$ cat config.mk
export PLATFORM = ihp-sg13g2
export DESIGN_NAME = cpu_trace_buffer
export DESIGN_NICKNAME = d
export VERILOG_FILES = /design/src/rtl/cpu_trace_buffer.sv
export SDC_FILE = /design/constraint.sdc
export NUM_CORES = 1
export LEC_CHECK = 0
export BUFFER_PORTS_ARGS = -buffer_cell sg13g2_buf_2
export CORE_MARGIN = 35
export CORE_UTILIZATION = 25
export CTS_CLUSTER_SIZE = 4
export DETAILED_ROUTE_END_ITERATION = 12
export GPL_ROUTABILITY_DRIVEN = 0
export PLACE_DENSITY = 0.44
export SLEW_MARGIN = 15
export SYNTH_ARGS = -nofsm -noshare
export SYNTH_HDL_FRONTEND = slang
export SYNTH_SLANG_ARGS = --single-unit
$ cat constraint.sdc
create_clock -name clk -period 1.3 [get_ports clk]
set_input_delay 0.13 -clock clk [delete_from_list [all_inputs] [get_ports clk]]
set_output_delay 0.13 -clock clk [all_outputs]
set_load 0.02 [all_outputs]
$ cat src/rtl/cpu_trace_buffer.sv
// Execution trace capture: records retired instructions into a circular buffer,
// triggers on a PC match or forced trigger, captures POST_TRIG more entries, then
// drains the frozen trace oldest-first over a valid/ready stream.
// Optional per-entry cycle timestamp (rd_ts port) when TRACE_TIMESTAMP_EN is defined.
module cpu_trace_buffer #(
  parameter  int PC_W      = 8,
  parameter  int DATA_W    = 8,
  parameter  int NREG      = 8,
  parameter  int FLAG_W    = 4,
  parameter  int DEPTH     = 16,
  parameter  int POST_TRIG = 8,
  parameter  int TS_W      = 16,
  localparam int REG_AW    = $clog2(NREG),
  localparam int CNT_W     = $clog2(DEPTH) + 1
) (
  input  logic              clk,
  input  logic              rst,
  input  logic              arm,
  input  logic              abort,
  input  logic [PC_W-1:0]   trig_pc,
  input  logic              trig_force,
  input  logic              ret_valid,
  input  logic [PC_W-1:0]   ret_pc,
  input  logic              ret_we,
  input  logic [REG_AW-1:0] ret_waddr,
  input  logic [DATA_W-1:0] ret_wdata,
  input  logic [FLAG_W-1:0] ret_flags,
  output logic              rd_valid,
  input  logic              rd_ready,
  output logic [PC_W-1:0]   rd_pc,
  output logic              rd_we,
  output logic [REG_AW-1:0] rd_waddr,
  output logic [DATA_W-1:0] rd_wdata,
  output logic [FLAG_W-1:0] rd_flags,
`ifdef TRACE_TIMESTAMP_EN
  output logic [TS_W-1:0]   rd_ts,
`endif
  output logic              rd_last,
  output logic [1:0]        state_o,
  output logic [CNT_W-1:0]  count_o
);

  localparam int PTR_W = $clog2(DEPTH);

  if ((DEPTH < 2) || ((DEPTH & (DEPTH - 1)) != 0)) begin : g_bad_depth
    $error("cpu_trace_buffer: DEPTH must be a power of two and at least 2");
  end
  if ((POST_TRIG < 0) || (POST_TRIG >= DEPTH)) begin : g_bad_post
    $error("cpu_trace_buffer: POST_TRIG must lie in [0, DEPTH)");
  end
  if (TS_W < 1) begin : g_bad_ts
    $error("cpu_trace_buffer: TS_W must be at least 1");
  end

  typedef enum logic [1:0] {
    IDLE  = 2'b00,
    ARMED = 2'b01,
    POST  = 2'b10,
    DONE  = 2'b11
  } state_t;

  typedef struct packed {
    logic [PC_W-1:0]   pc;
    logic              we;
    logic [REG_AW-1:0] waddr;
    logic [DATA_W-1:0] wdata;
    logic [FLAG_W-1:0] flags;
`ifdef TRACE_TIMESTAMP_EN
    logic [TS_W-1:0]   ts;
`endif
  } entry_t;

  state_t             state, state_nxt;
  logic [PTR_W-1:0]   wr_ptr, wr_ptr_nxt;
  logic [PTR_W-1:0]   rd_ptr, rd_ptr_nxt;
  logic [PTR_W-1:0]   post_cnt, post_cnt_nxt;
  logic [CNT_W-1:0]   count, count_nxt;
  logic [CNT_W-1:0]   remaining, remaining_nxt;
  logic               wrapped, wrapped_nxt;
  logic               trig_hit;
  logic               wr_en;
  logic               rd_fire;
  entry_t             entry_in;
  entry_t             rd_entry;
  entry_t             mem [DEPTH];

`ifdef TRACE_TIMESTAMP_EN
  logic [TS_W-1:0]    ts;

  // Free-running only while capturing; frozen in IDLE/DONE, restarted by arm.
  always_ff @(posedge clk) begin
    if (rst)                                ts <= '0;
    else if (state == IDLE && arm && !abort) ts <= '0;
    else if (state == ARMED || state == POST) ts <= ts + 1'b1;
  end
`endif

  assign trig_hit = (ret_valid && (ret_pc == trig_pc)) || trig_force;
  assign wr_en    = ret_valid && !abort && !rst && (state == ARMED || state == POST);
  assign rd_fire  = rd_valid && rd_ready;

  // State register
  always_ff @(posedge clk) begin
    // NOTE: sequential state uses non-blocking assignments so every flop samples pre-edge values.
    if (rst) begin
      state     <= IDLE;
      wr_ptr    <= '0;
      rd_ptr    <= '0;
      post_cnt  <= '0;
      count     <= '0;
      remaining <= '0;
      wrapped   <= 1'b0;
    end else begin
      state     <= state_nxt;
      wr_ptr    <= wr_ptr_nxt;
      rd_ptr    <= rd_ptr_nxt;
      post_cnt  <= post_cnt_nxt;
      count     <= count_nxt;
      remaining <= remaining_nxt;
      wrapped   <= wrapped_nxt;
    end
  end

  // Next-state logic
  always_comb begin
    // NOTE: each combinational result is defaulted first so no path can infer a latch.
    state_nxt = state;
    if (abort) begin
      state_nxt = IDLE;
    end else begin
      unique case (state)
        IDLE:    if (arm) state_nxt = ARMED;
        ARMED:   if (trig_hit) state_nxt = (POST_TRIG == 0) ? DONE : POST;
        POST:    if (ret_valid && post_cnt == PTR_W'(1)) state_nxt = DONE;
        DONE:    if (remaining == '0 || (rd_fire && rd_last)) state_nxt = IDLE;
        default: state_nxt = IDLE;
      endcase
    end
  end

  // Pointer and counter updates
  always_comb begin
    wr_ptr_nxt    = wr_ptr;
    rd_ptr_nxt    = rd_ptr;
    post_cnt_nxt  = post_cnt;
    count_nxt     = count;
    remaining_nxt = remaining;
    wrapped_nxt   = wrapped;
    if (abort) begin
      wr_ptr_nxt    = '0;
      rd_ptr_nxt    = '0;
      post_cnt_nxt  = '0;
      count_nxt     = '0;
      remaining_nxt = '0;
      wrapped_nxt   = 1'b0;
    end else begin
      if (state == IDLE && arm) begin
        wr_ptr_nxt  = '0;
        count_nxt   = '0;
        wrapped_nxt = 1'b0;
      end
      if (wr_en) begin
        wr_ptr_nxt = wr_ptr + 1'b1;
        if (count != CNT_W'(DEPTH)) count_nxt = count + 1'b1;
        if (wr_ptr == PTR_W'(DEPTH - 1)) wrapped_nxt = 1'b1;
      end
      if (state == ARMED && trig_hit) post_cnt_nxt = PTR_W'(POST_TRIG);
      else if (state == POST && ret_valid) post_cnt_nxt = post_cnt - 1'b1;
      // Oldest entry sits at wr_ptr once the buffer has wrapped, else at slot 0.
      if (state != DONE && state_nxt == DONE) begin
        rd_ptr_nxt    = wrapped_nxt ? wr_ptr_nxt : '0;
        remaining_nxt = count_nxt;
      end else if (rd_fire) begin
        rd_ptr_nxt    = rd_ptr + 1'b1;
        remaining_nxt = remaining - 1'b1;
      end
    end
  end

  always_comb begin
    entry_in       = '0;
    entry_in.pc    = ret_pc;
    entry_in.we    = ret_we;
    entry_in.waddr = ret_waddr;
    entry_in.wdata = ret_wdata;
    entry_in.flags = ret_flags;
`ifdef TRACE_TIMESTAMP_EN
    entry_in.ts    = ts;
`endif
  end

  // NOTE: trace storage has no reset; pointers and count alone define which entries are meaningful.
  always_ff @(posedge clk) begin
    if (wr_en) mem[wr_ptr] <= entry_in;
  end

  // Output logic
  always_comb begin
    rd_entry = mem[rd_ptr];
    rd_valid = (state == DONE) && (remaining != '0);
    rd_last  = rd_valid && (remaining == CNT_W'(1));
    rd_pc    = rd_entry.pc;
    rd_we    = rd_entry.we;
    rd_waddr = rd_entry.waddr;
    rd_wdata = rd_entry.wdata;
    rd_flags = rd_entry.flags;
`ifdef TRACE_TIMESTAMP_EN
    rd_ts    = rd_entry.ts;
`endif
    state_o  = state;
    count_o  = count;
  end

endmodule

==> key figures, run 1 <==
Run status
  – Run status: finished with violations
  – Failing checks: fanout limit, setup timing

Logic synthesis
  – Simple-gate portion of the synthesized area: under 10%
  – Post-Syn Instances: 1,240
  – Compound-Gate Fraction of Synth Area: less than 1%
  – Post-synth cell types: 35
  – Syn_area_per_cell: 28.6 µm²
  – Synth Register Bits: 413
  – Ys Warns: 1
  – Main combinational cell family by area after synthesis: multiplexers
  – Post-synthesis xor/xnor area fraction: 0.819%
  – Post-synth design cell area: 35,500 µm²
  – Sequential area share after synthesis: 57.1%
  – Proportion of synthesized area in mux cells: between 30% and 40%

CTS
  – Clock Latency Late Sink: around 0.35 ns
  – Root Buffer Master: buf_16
  – TritonCTS clock tree: built
  – CTS max path bufs: 3
  – Clock Sinks: 413
  – Clock-pin slew on the worst setup and hold paths: around 0.02 ns
  – CTS Buf Count: between 100 and 150
  – H-tree lvl count: 4

Power
  – Total power after layout: approximately 39,000 µW
  – VDD IR max: 9.82 mV
  – Power density cells: slightly below 800 nW/µm²
  – P_leak: 6.05 µW

Drt
  – Iteration-0 DRC Markers: slightly above 300
  – DR vias/cell: around 5.6
  – Residual DRC: 0
  – DR WL/cell: ~35 µm
  – Overall routed net length: between 70,000 and 80,000 µm
  – Via count: 11.6k
  – Post-route ant nets: 0
  – First drt pass iteration count: 4

Timing
  – RSZ-0062 raised after global routing: yes
  – Setup TNS: -7.85 ns
  – Setup violators final: 99
  – Slew margin rel.: 82.3%
  – Final Max Tran Viols: 0
  – Max-fanout violation count: 1
  – Fin. Hold Viols: 0
  – Hold WS: 0.0951 ns
  – Peak Freq: between 600 and 700 MHz
  – Period minus WS final: 1.60 ns
  – Worst setup margin: -0.300 ns
  – Final critical-path share of the clock period: 123%
  – Worst-Margin Slew: 0.444 ns
  – Max Clock Skew: 0.00851 ns

Setup path
  – FF-to-FF End: mem[13][1]$_DFFE_PP_
  – Critical Path End Type: output pin
  – Critical path launch point type: register
  – Worst R2R Start: state_o[0]$_SDFF_PP0_
  – Setup CP Type: reg2out
  – Worst Path Arrival: 1.47 ns
  – Max FO, Critical Path: 7
  – Worst Path Required: 1.17 ns
  – R2R setup slack: -0.05 ns
  – Reg2reg path depth: 8

Placement
  – # port buffers: roughly 70
  – Place WS: -0.232 ns
  – Hpwl dp: 52,400 µm

Hold path
  – Hold path cells: 3
  – Hold crit path type: in2reg
  – Hold EP: mem[6][21]$_DFFE_PP_
  – Worst Min Path Start: ret_pc[5]

Die
  – Die area: 199,000 µm²
  – I/O pin total: approximately 70
  – Row count: 98
  – Core ar.: 139,000 µm²
  – Tapcells: 0
  – Die Span X: 447 µm
  – Die Span Y: 447 µm
  – Starting Density: 25.4%

Final layout
  – Number of diodes: 0
  – Commonest cells after routing, fill and taps aside: tiehi, dfrbpq_1, mux2_1, buf_16, buf_1
  – Layout area overhead: 41.1%
  – Share of layout cells above drive strength 1: between 20% and 30%
  – Final core occ: 35.9%
  – Commonest non-fill, non-tap cell in the layout: tiehi
  – Nets: ~2.1k

GRT
  – GRT Total Usage: ~4.7%
  – Vias in the first global route: about 13k
  – GRT Residual Overflow: 0
  – Initial antenna violation count: 0
  – First-pass GRT wire length: 107,000 µm
  – Largest net degree at the start of global routing: 17

Run
  – Max Cap Viol: 0
[cells in the mapped netlist (all sizes together)]
cell	count	area [µm²]
nand2	12	90.7
nor4	11	174
nand3b	2	25.4
and4	1	14.5
nor3	16	152
mux4	120	4570
buf	149	1850
xnor2	11	160
a21o	1	12.7
a21oi	21	191
or4	2	30.8
and2	4	36.3
o21ai	7	63.5
nand3	13	118
nor2b	2	18.1
inv	11	61.7
nand4	8	87.1
a221oi	2	29.0
tiehi	1	7.26
dfrbpq	413	20200
mux2	394	7150
nand2b	6	54.4
or2	3	27.2
nor2	18	131
xor2	9	131
or3	3	38.1
[timing repair]
action | in CTS | in global routing
endpoints found under the hold margin | 52 | 0
pin swaps | 15 | 15
resized for setup | 96 | 103
hold buffers | 17 | 0
setup buffers | 42 | 58
endpoints found under the setup margin | 339 | 412
[worst max path at each step]
stage | from | end | slack [ns]
after detailed placement | state_o[0]$_SDFF_PP0_ | mem[6][10]$_DFFE_PP_ | -0.23
after CTS | register | rd_pc[3] | -0.40
after global placement | abort | mem[6][7]$_DFFE_PP_ | -0.25
final | register | rd_pc[3] | -0.30
after global routing | register | rd_pc[3] | -0.46
after floorplan | register | rd_flags[0] | -0.02
[per-layer routing]
| metal | up-vias | track usage (%) | wire, µm |
|---|---|---|---|
| Metal1 | 6290 | - | - |
| Metal2 | 5260 | 11.3 | 39400 |
| Metal3 | 34 | 8.00 | 33100 |
| Metal4 | 0 | 0 | 415 |
| Metal5 | - | 0 | 0 |
[worst max-delay path: stages (launching register included)]
cell and delay (ns):
dfrbpq_1 0.18, buf_8 0.11, buf_16 0.09, buf_2 0.11
mux4_1 0.24, mux4_1 0.27, buf_8 0.12
[where the power goes]
part           switching [µW]  internal (µW)  total, µW
sequential               61.8          17500      17600
combinational             673            725       1400
clock                    5320          14400      19700
[registers in the layout, summed over array words and instances (netlist names), named ones only]
name       flops
rd_ptr         4
state_o        2
remaining      5
mem          384
post_cnt       4
count_o        5
wrapped        1
wr_ptr         4
[layout make-up]
type	count	area (µm²)
fill	8409	89400
sequential	413	20200
multi-input combinational	666	13400
timing repair buffer	429	7410
clock buffer	132	5870
tie	413	3000
inverter	11	61.7
clock inverter	2	12.7
[cell families (layout without fill, tap and decap cells)]
group	count (synthesis)	after routing
xor+xnor	20	20
simple gates	101	101
flops	413	413
compound gates	31	31
mux	514	514
other cells	1	413
buf+inv	160	574
[per-stage QoR]
step,instance area (µm²),std cells
5_1_grt,50000,2066
6_report,50000,2066
3_5_place_dp,41300,1829
4_1_cts,48800,2021
3_3_place_gp,41300,1829
2_1_floorplan,38600,1652
No activity file was read; power rests on OpenSTA's default activity.
==> run 2, diff against run 1 <==
--- a/config.mk
+++ b/config.mk
@@ -5,6 +5,7 @@
 export SDC_FILE = /design/constraint.sdc
 export NUM_CORES = 1
 export LEC_CHECK = 0
+export ABC_AREA = 1
 export BUFFER_PORTS_ARGS = -buffer_cell sg13g2_buf_2
 export CORE_MARGIN = 35
 export CORE_UTILIZATION = 25
==> run 2 against run 1 <==
The run still ends with fanout limit, setup timing unresolved. Sequential power about the same. Worst setup slack got worse by 0.11 ns. Synthesized cell count increased by 91%. Wire length increased by 30%. Power increased by 0.31%. Largest cell class unchanged. Die area increased by 3.9%.
==> key figures, run 2 <==
Run status
  – Run status: finished with violations
  – Failing checks: fanout limit, setup timing

Timing
  – RSZ-0062 raised after global routing: yes
  – Fin. Hold Viols: 0
  – Hold WS: roughly 0.068 ns
  – Setup violators final: 419
  – Max Clock Skew: 0.0187 ns
  – Max-fanout violation count: 1
  – Worst-Margin Slew: 0.272 ns
  – Peak Freq: between 500 and 600 MHz
  – Slew margin rel.: 89.2%
  – Final Max Tran Viols: 0
  – Period minus WS final: 1.71 ns
  – Final critical-path share of the clock period: 131%
  – Worst setup margin: -0.407 ns

Die
  – Starting Density: 25.2%
  – Row count: 101
  – I/O pin total: 72
  – Die Span X: between 400 and 500 µm
  – Core ar.: 147,000 µm²
  – Die area: 207,000 µm²
  – Tapcells: 0
  – Die Span Y: 455 µm

Setup path
  – Worst R2R Start: state_o[1]$_SDFF_PP0_
  – Setup crit end: rd_pc[3]
  – Setup CP Type: reg2out
  – Critical Path End Type: output pin
  – CP peak stage delay: 0.21 ns
  – Max FO, Critical Path: 8
  – Worst path slowest cell: dfrbpq_2
  – Family with the most delay on the worst path: buffers and inverters
  – Worst Path Arrival: between 1.5 and 2 ns
  – R2R setup slack: -0.20 ns
  – Worst Path Required: approximately 1.2 ns
  – Worst path bufs/invs: 6
  – Critical-path cell list: buf_2 > inv_4 > buf_16 > buf_1 > a21oi_1 > a21oi_1 > a22oi_1 > o21ai_1 > buf_2 > buf_8
  – Reg2reg path depth: 14
  – Critical path launch point type: register
  – FF-to-FF End: mem[9][8]$_DFFE_PP_
  – Worst path depth: 10

Placement
  – Hpwl dp: 69,700 µm
  – Place WS: -0.548 ns
  – # port buffers: 71

Logic synthesis
  – Syn_area_per_cell: 15.7 µm²
  – Post-Syn Instances: between 2k and 2.5k
  – Sequential area share after synthesis: 54.5%
  – Synth Register Bits: 413
  – Ys Warns: 1
  – Most used flip-flop cell after synthesis: dfrbpq_1
  – Top-area cell type share of the netlist area: 54.5%
  – Post-synth cell types: 30
  – Post-synth design cell area: about 37,000 µm²
  – Post-synth top cells: o21ai_1, nand2_1, dfrbpq_1
  – Ranking of synthesized cells by area: dfrbpq_1, o21ai_1, nand2_1, nand3_1, a21oi_1
  – Cell taking the most area after synthesis: dfrbpq_1
  – Top-count cell post-synth: o21ai_1

Power
  – VDD IR max: 17.4 mV
  – P_leak: 6.12 µW
  – Total power after layout: 38,700 µW
  – Power density cells: 675 nW/µm²

Final layout
  – Register Area: 20,200 µm²
  – Nets: 3,374
  – Commonest cells after routing, fill and taps aside: o21ai_1, tiehi, dfrbpq_1, nand2_1, buf_16
  – Number of diodes: 0
  – Layout area overhead: 54.6%
  – Commonest non-fill, non-tap cell in the layout: o21ai_1
  – Final core occ: 39.0%
  – Filler cell count: 8,985
  – Max FFs per register: between 300 and 400
  – Largest Register: mem
  – Share of layout cells above drive strength 1: around a quarter
  – Multi-input logic area: about 14,000 µm²

CTS
  – H-tree lvl count: 4
  – Clock Sinks: 413
  – CTS Buf Count: 121
  – Clock Latency Late Sink: between 0.3 and 0.4 ns
  – TritonCTS clock tree: built
  – Root Buffer Master: buf_16
  – CTS max path bufs: 3
  – Clock-pin slew on the worst setup and hold paths: 0.02 ns

Run
  – Max Cap Viol: 0

Drt
  – Iteration-0 DRC Markers: 717
  – Residual DRC: 0
  – First drt pass iteration count: 5
  – DR vias/cell: 5.44
  – Via count: 18.2k
  – Overall routed net length: 94,800 µm
  – DR WL/cell: 28.4 µm
  – Post-route ant nets: 0

GRT
  – GRT Residual Overflow: 0
  – Largest net degree at the start of global routing: 17
  – Initial antenna violation count: 0
  – First-pass GRT wire length: 140,000 µm
  – GRT Total Usage: 5.82%
  – Vias in the first global route: 18.9k

Hold path
  – Hold crit path type: in2reg
run 2: cell count changes in the layout (fill, tap and decap cells not counted), sizes merged, moves of 64 or more:
cell	previous run	this run
o21ai	7	520
nand2	12	495
mux2	394	0
buf	544	767
nand3	13	184
inv	13	181
a21oi	21	181
mux4	120	0
nor2	18	82
run 2: repair_timing:
item	4_1_cts	5_1_grt
endpoints found under the hold margin	11	2
hold buffers	9	1
gates resized for setup	411	230
setup endpoints to repair	413	427
setup buffers	80	65
pin swaps	75	68
run 2: through the flow:
stage	instances	TNS, ns	area, µm²
detailed placement	3092	-74.25	44100
global route	3343	-71.16	57400
global placement	3088	-55.26	44100
finish	3343	-42.07	57400
floorplan	2778	0	40100
CTS	3301	-26.45	55100
run 2: worst min path at each step:
stage / startpoint / depth (start not counted) / endpoint
after floorplan: rst / 1 / state_o[0]$_SDFF_PP0_
after global placement: rst / 2 / state_o[0]$_SDFF_PP0_
after detailed placement: rst / 2 / state_o[0]$_SDFF_PP0_
after CTS: rd_ready / 4 / state_o[1]$_SDFF_PP0_
after global routing: ret_we / 3 / mem[11][15]$_DFFE_PP_
final: ret_we / 3 / mem[11][15]$_DFFE_PP_
run 2: cells by family (layout without fill, tap and decap cells):
family                    Yosys count  after routing  share of synthesized area (%)
DFF                               413            413                           54.5
buffers and inverters             393            958                           9.47
other                               1            413                         0.0196
AOI/OAI and AO/OA                 719            719                           17.7
and+or+nand+nor                   828            828                           17.8
xor gates and xnor gates           12             12                          0.469
run 2: worst register-to-register path: stages (launching register included):
cell and delay (ns):
dfrbpq_2 0.20, inv_2 0.04, nor2_2 0.05, o21ai_1 0.11, buf_8 0.11, nor2_2 0.13
buf_8 0.11, buf_1 0.06, nand3_1 0.10, buf_4 0.14, buf_16 0.09, buf_16 0.08
buf_16 0.07, nand2_1 0.03, o21ai_1 0.04
run 2: layout make-up:
class                           instances  area share (%)
Clock buffer                          129            10.2
Sequential cell                       413            35.3
Clock inverter                          2          0.0221
Multi-Input combinational cell       1559            24.4
Tie cell                              413            5.23
Timing Repair Buffer                  648            23.0
Inverter                              179            1.81
run 2: layer usage:
layer	vias to the layer above	wire length, µm	GRT usage (%)
Metal5	-	31	0
Metal2	8223	48600	13.2
Metal3	230	44800	10.2
Metal4	2	1370	0.0336
Metal1	9721	-	-
run 2: where the power goes:
| part | internal [µW] | switching [µW] | total, µW |
|---|---|---|---|
| registers | 17500 | 66.9 | 17500 |
| clock network | 14300 | 5340 | 19700 |
| logic | 632 | 905 | 1540 |
| total | 32400 | 6310 | 38700 |
==> run 3, diff against run 2 <==
--- a/config.mk
+++ b/config.mk
@@ -7,7 +7,7 @@
 export LEC_CHECK = 0
 export ABC_AREA = 1
 export BUFFER_PORTS_ARGS = -buffer_cell sg13g2_buf_2
-export CORE_MARGIN = 35
+export CORE_MARGIN = 20
 export CORE_UTILIZATION = 25
 export CTS_CLUSTER_SIZE = 4
 export DETAILED_ROUTE_END_ITERATION = 12
==> constraint.sdc (replaced) <==
create_clock -name clk -period 1.3 [get_ports clk]
set_input_delay 0.13 -clock clk [delete_from_list [all_inputs] [get_ports clk]]
set_output_delay 0.13 -clock clk [all_outputs]
set_load 0.01 [all_outputs]
==> run 3 against run 2 <==
The flow still finishes with violations (fanout limit, setup timing). Combinational power down 10%. Hold slack worse by 0.0099 ns. Utilization down 0.52 points. Non-clock buffer count down 31. Die area down 13%. Via count down 0.56%. Cell count down 0.93%. Critical path depth unchanged. Fmax up 6.3%. Sequential power about the same. Design area down 1.3%. Global-route usage up 0.75 points. Critical endpoint is now rd_waddr[0].
==> key figures, run 3 (same netlist as run 2, synthesis figures left out) <==
GRT
  – Initial antenna violation count: 0
  – GRT Residual Overflow: 0
  – First-pass GRT wire length: roughly 140,000 µm
  – Vias in the first global route: ~19k
  – Largest net degree at the start of global routing: 17
  – GRT Total Usage: 6.57%

Drt
  – Iteration-0 DRC Markers: 857
  – Via count: between 15k and 20k
  – First drt pass iteration count: 4
  – DR WL/cell: ~28 µm
  – DR vias/cell: 5.46
  – Metal2 Routed Length: between 40,000 and 50,000 µm
  – DR WL Metal4: ~1400 µm
  – Post-route ant nets: 0
  – Residual DRC: 0
  – Overall routed net length: 93,300 µm
  – DR WL Metal3: 43,500 µm

Timing
  – Slew margin rel.: 84.4%
  – Max-fanout violation count: 1
  – Fin. Hold Viols: 0
  – Peak Freq: slightly above 600 MHz
  – Hold WS: about 0.058 ns
  – Worst setup margin: -0.306 ns
  – Setup violators final: 337
  – Worst-Margin Slew: between 0.3 and 0.4 ns
  – Max Clock Skew: 0.0107 ns
  – Final Max Tran Viols: 0
  – Period minus WS final: 1.61 ns
  – Final critical-path share of the clock period: 124%
  – RSZ-0062 raised after global routing: yes

Final layout
  – Fin area: 56,600 µm²
  – Share of layout cells above drive strength 1: 23.8%
  – Commonest cells after routing, fill and taps aside: o21ai_1, tiehi, dfrbpq_1, nand2_1, buf_16
  – Commonest non-fill, non-tap cell in the layout: o21ai_1
  – Max FFs per register: 384
  – Number of diodes: 0
  – Nets: around 3.3k
  – Filler cell count: 9,080
  – Largest Register: mem
  – Layout area overhead: 52.6%

Setup path
  – Critical Path End Type: output pin
  – Max FO, Critical Path: 8
  – Critical path launch point type: register
  – Worst Path Required: 1.17 ns
  – Worst Path Arrival: 1.48 ns
  – Setup CP Type: reg2out

CTS
  – CTS max path bufs: 3
  – Clock-pin slew on the worst setup and hold paths: approximately 0.02 ns
  – Root Buffer Master: buf_16
  – Clock Sinks: 413
  – H-tree lvl count: 4
  – Clock Latency Late Sink: 0.36 ns
  – TritonCTS clock tree: built
  – CTS Buf Count: 121

Die
  – I/O pin total: 72
  – Die Span Y: 425 µm
  – Die area: 181,000 µm²
  – Core ar.: around 150,000 µm²
  – Tapcells: 0
  – Row count: about 100
  – Die Span X: 425 µm
  – Starting Density: 25.2%

Power
  – P_leak: a little over 6 µW
  – VDD IR max: 28.4 mV
  – Power density cells: 683 nW/µm²

Placement
  – # port buffers: 71
  – Hpwl dp: 68,300 µm
  – Place WS: -0.218 ns
  – DP Area: 44,600 µm²

Run
  – Max Cap Viol: 0

Run status
  – Failing checks: fanout limit, setup timing
  – Run status: finished with violations

Hold path
  – Hold crit path type: in2reg
==> run 3: worst paths after layout <==
check,start,to,slack (ns),cells past startpoint
min,ret_pc[6],mem[4][22]$_DFFE_PP_,0.06,4
max,register,rd_waddr[0],-0.31,10
min reg2reg,mem[3][12]$_DFFE_PP_,mem[3][12]$_DFFE_PP_,0.28,2
max reg2reg,state_o[1]$_SDFF_PP0_,mem[14][5]$_DFFE_PP_,-0.15,11
==> run 3: repair_timing <==
| item | 4_1_cts | 5_1_grt |
|---|---|---|
| setup buffers | 74 | 42 |
| pin swaps | 69 | 84 |
| endpoints found under the hold margin | 12 | 0 |
| setup endpoints to repair | 378 | 423 |
| hold buffers | 9 | 0 |
| gates resized for setup | 296 | 280 |
==> run 3: stage by stage <==
| step | setup TNS, ns | utilization, % | total power, µW | std cells |
|---|---|---|---|---|
| finish | -21.80 | 38.5 | 38700 | 3312 |
| global route | -63.93 | 38.5 | 39700 | 3312 |
| floorplan | 0 | - | 18300 | 2778 |
| global placement | -39.50 | 30.4 | 18900 | 3071 |
| CTS | -17.06 | 36.7 | 38900 | 3280 |
| detailed placement | -37.46 | 30.4 | 18900 | 3071 |
==> run 3: worst max-delay path, stage by stage (launching register included) <==
cell and delay, ns:
dfrbpq_2 0.23, inv_4 0.07, buf_4 0.12, buf_8 0.09
buf_8 0.08, a21oi_1 0.06, o21ai_1 0.06, nand3_1 0.10
and2_1 0.09, a22oi_1 0.08, buf_2 0.13
==> run 3: cell type report <==
type	count	area (µm²)	share of cell area, %
inverters	179	1030	1.83
clock buffers	129	5850	10.3
flip-flops and latches	413	20200	35.8
multi-input cells	1559	14000	24.8
repair buffers	617	12400	22.0
tie cells	413	3000	5.30
clock inverters	2	12.7	0.0224
==> run 3: where the power goes <==
group	internal, µW	switching (µW)
Clock	14300	5420
Sequential	17500	69.6
Combinational	565	816
==> run 3: per-layer routing <==
| metal | track usage [%] | up-vias | part of all wire, % |
|---|---|---|---|
| Metal1 | - | 9630 | - |
| Metal2 | 15.1 | 8236 | 52 |
| Metal3 | 11.4 | 206 | 47 |
| Metal4 | 0.0436 | 2 | 1.5 |
| Metal5 | 0 | - | 0.0032 |
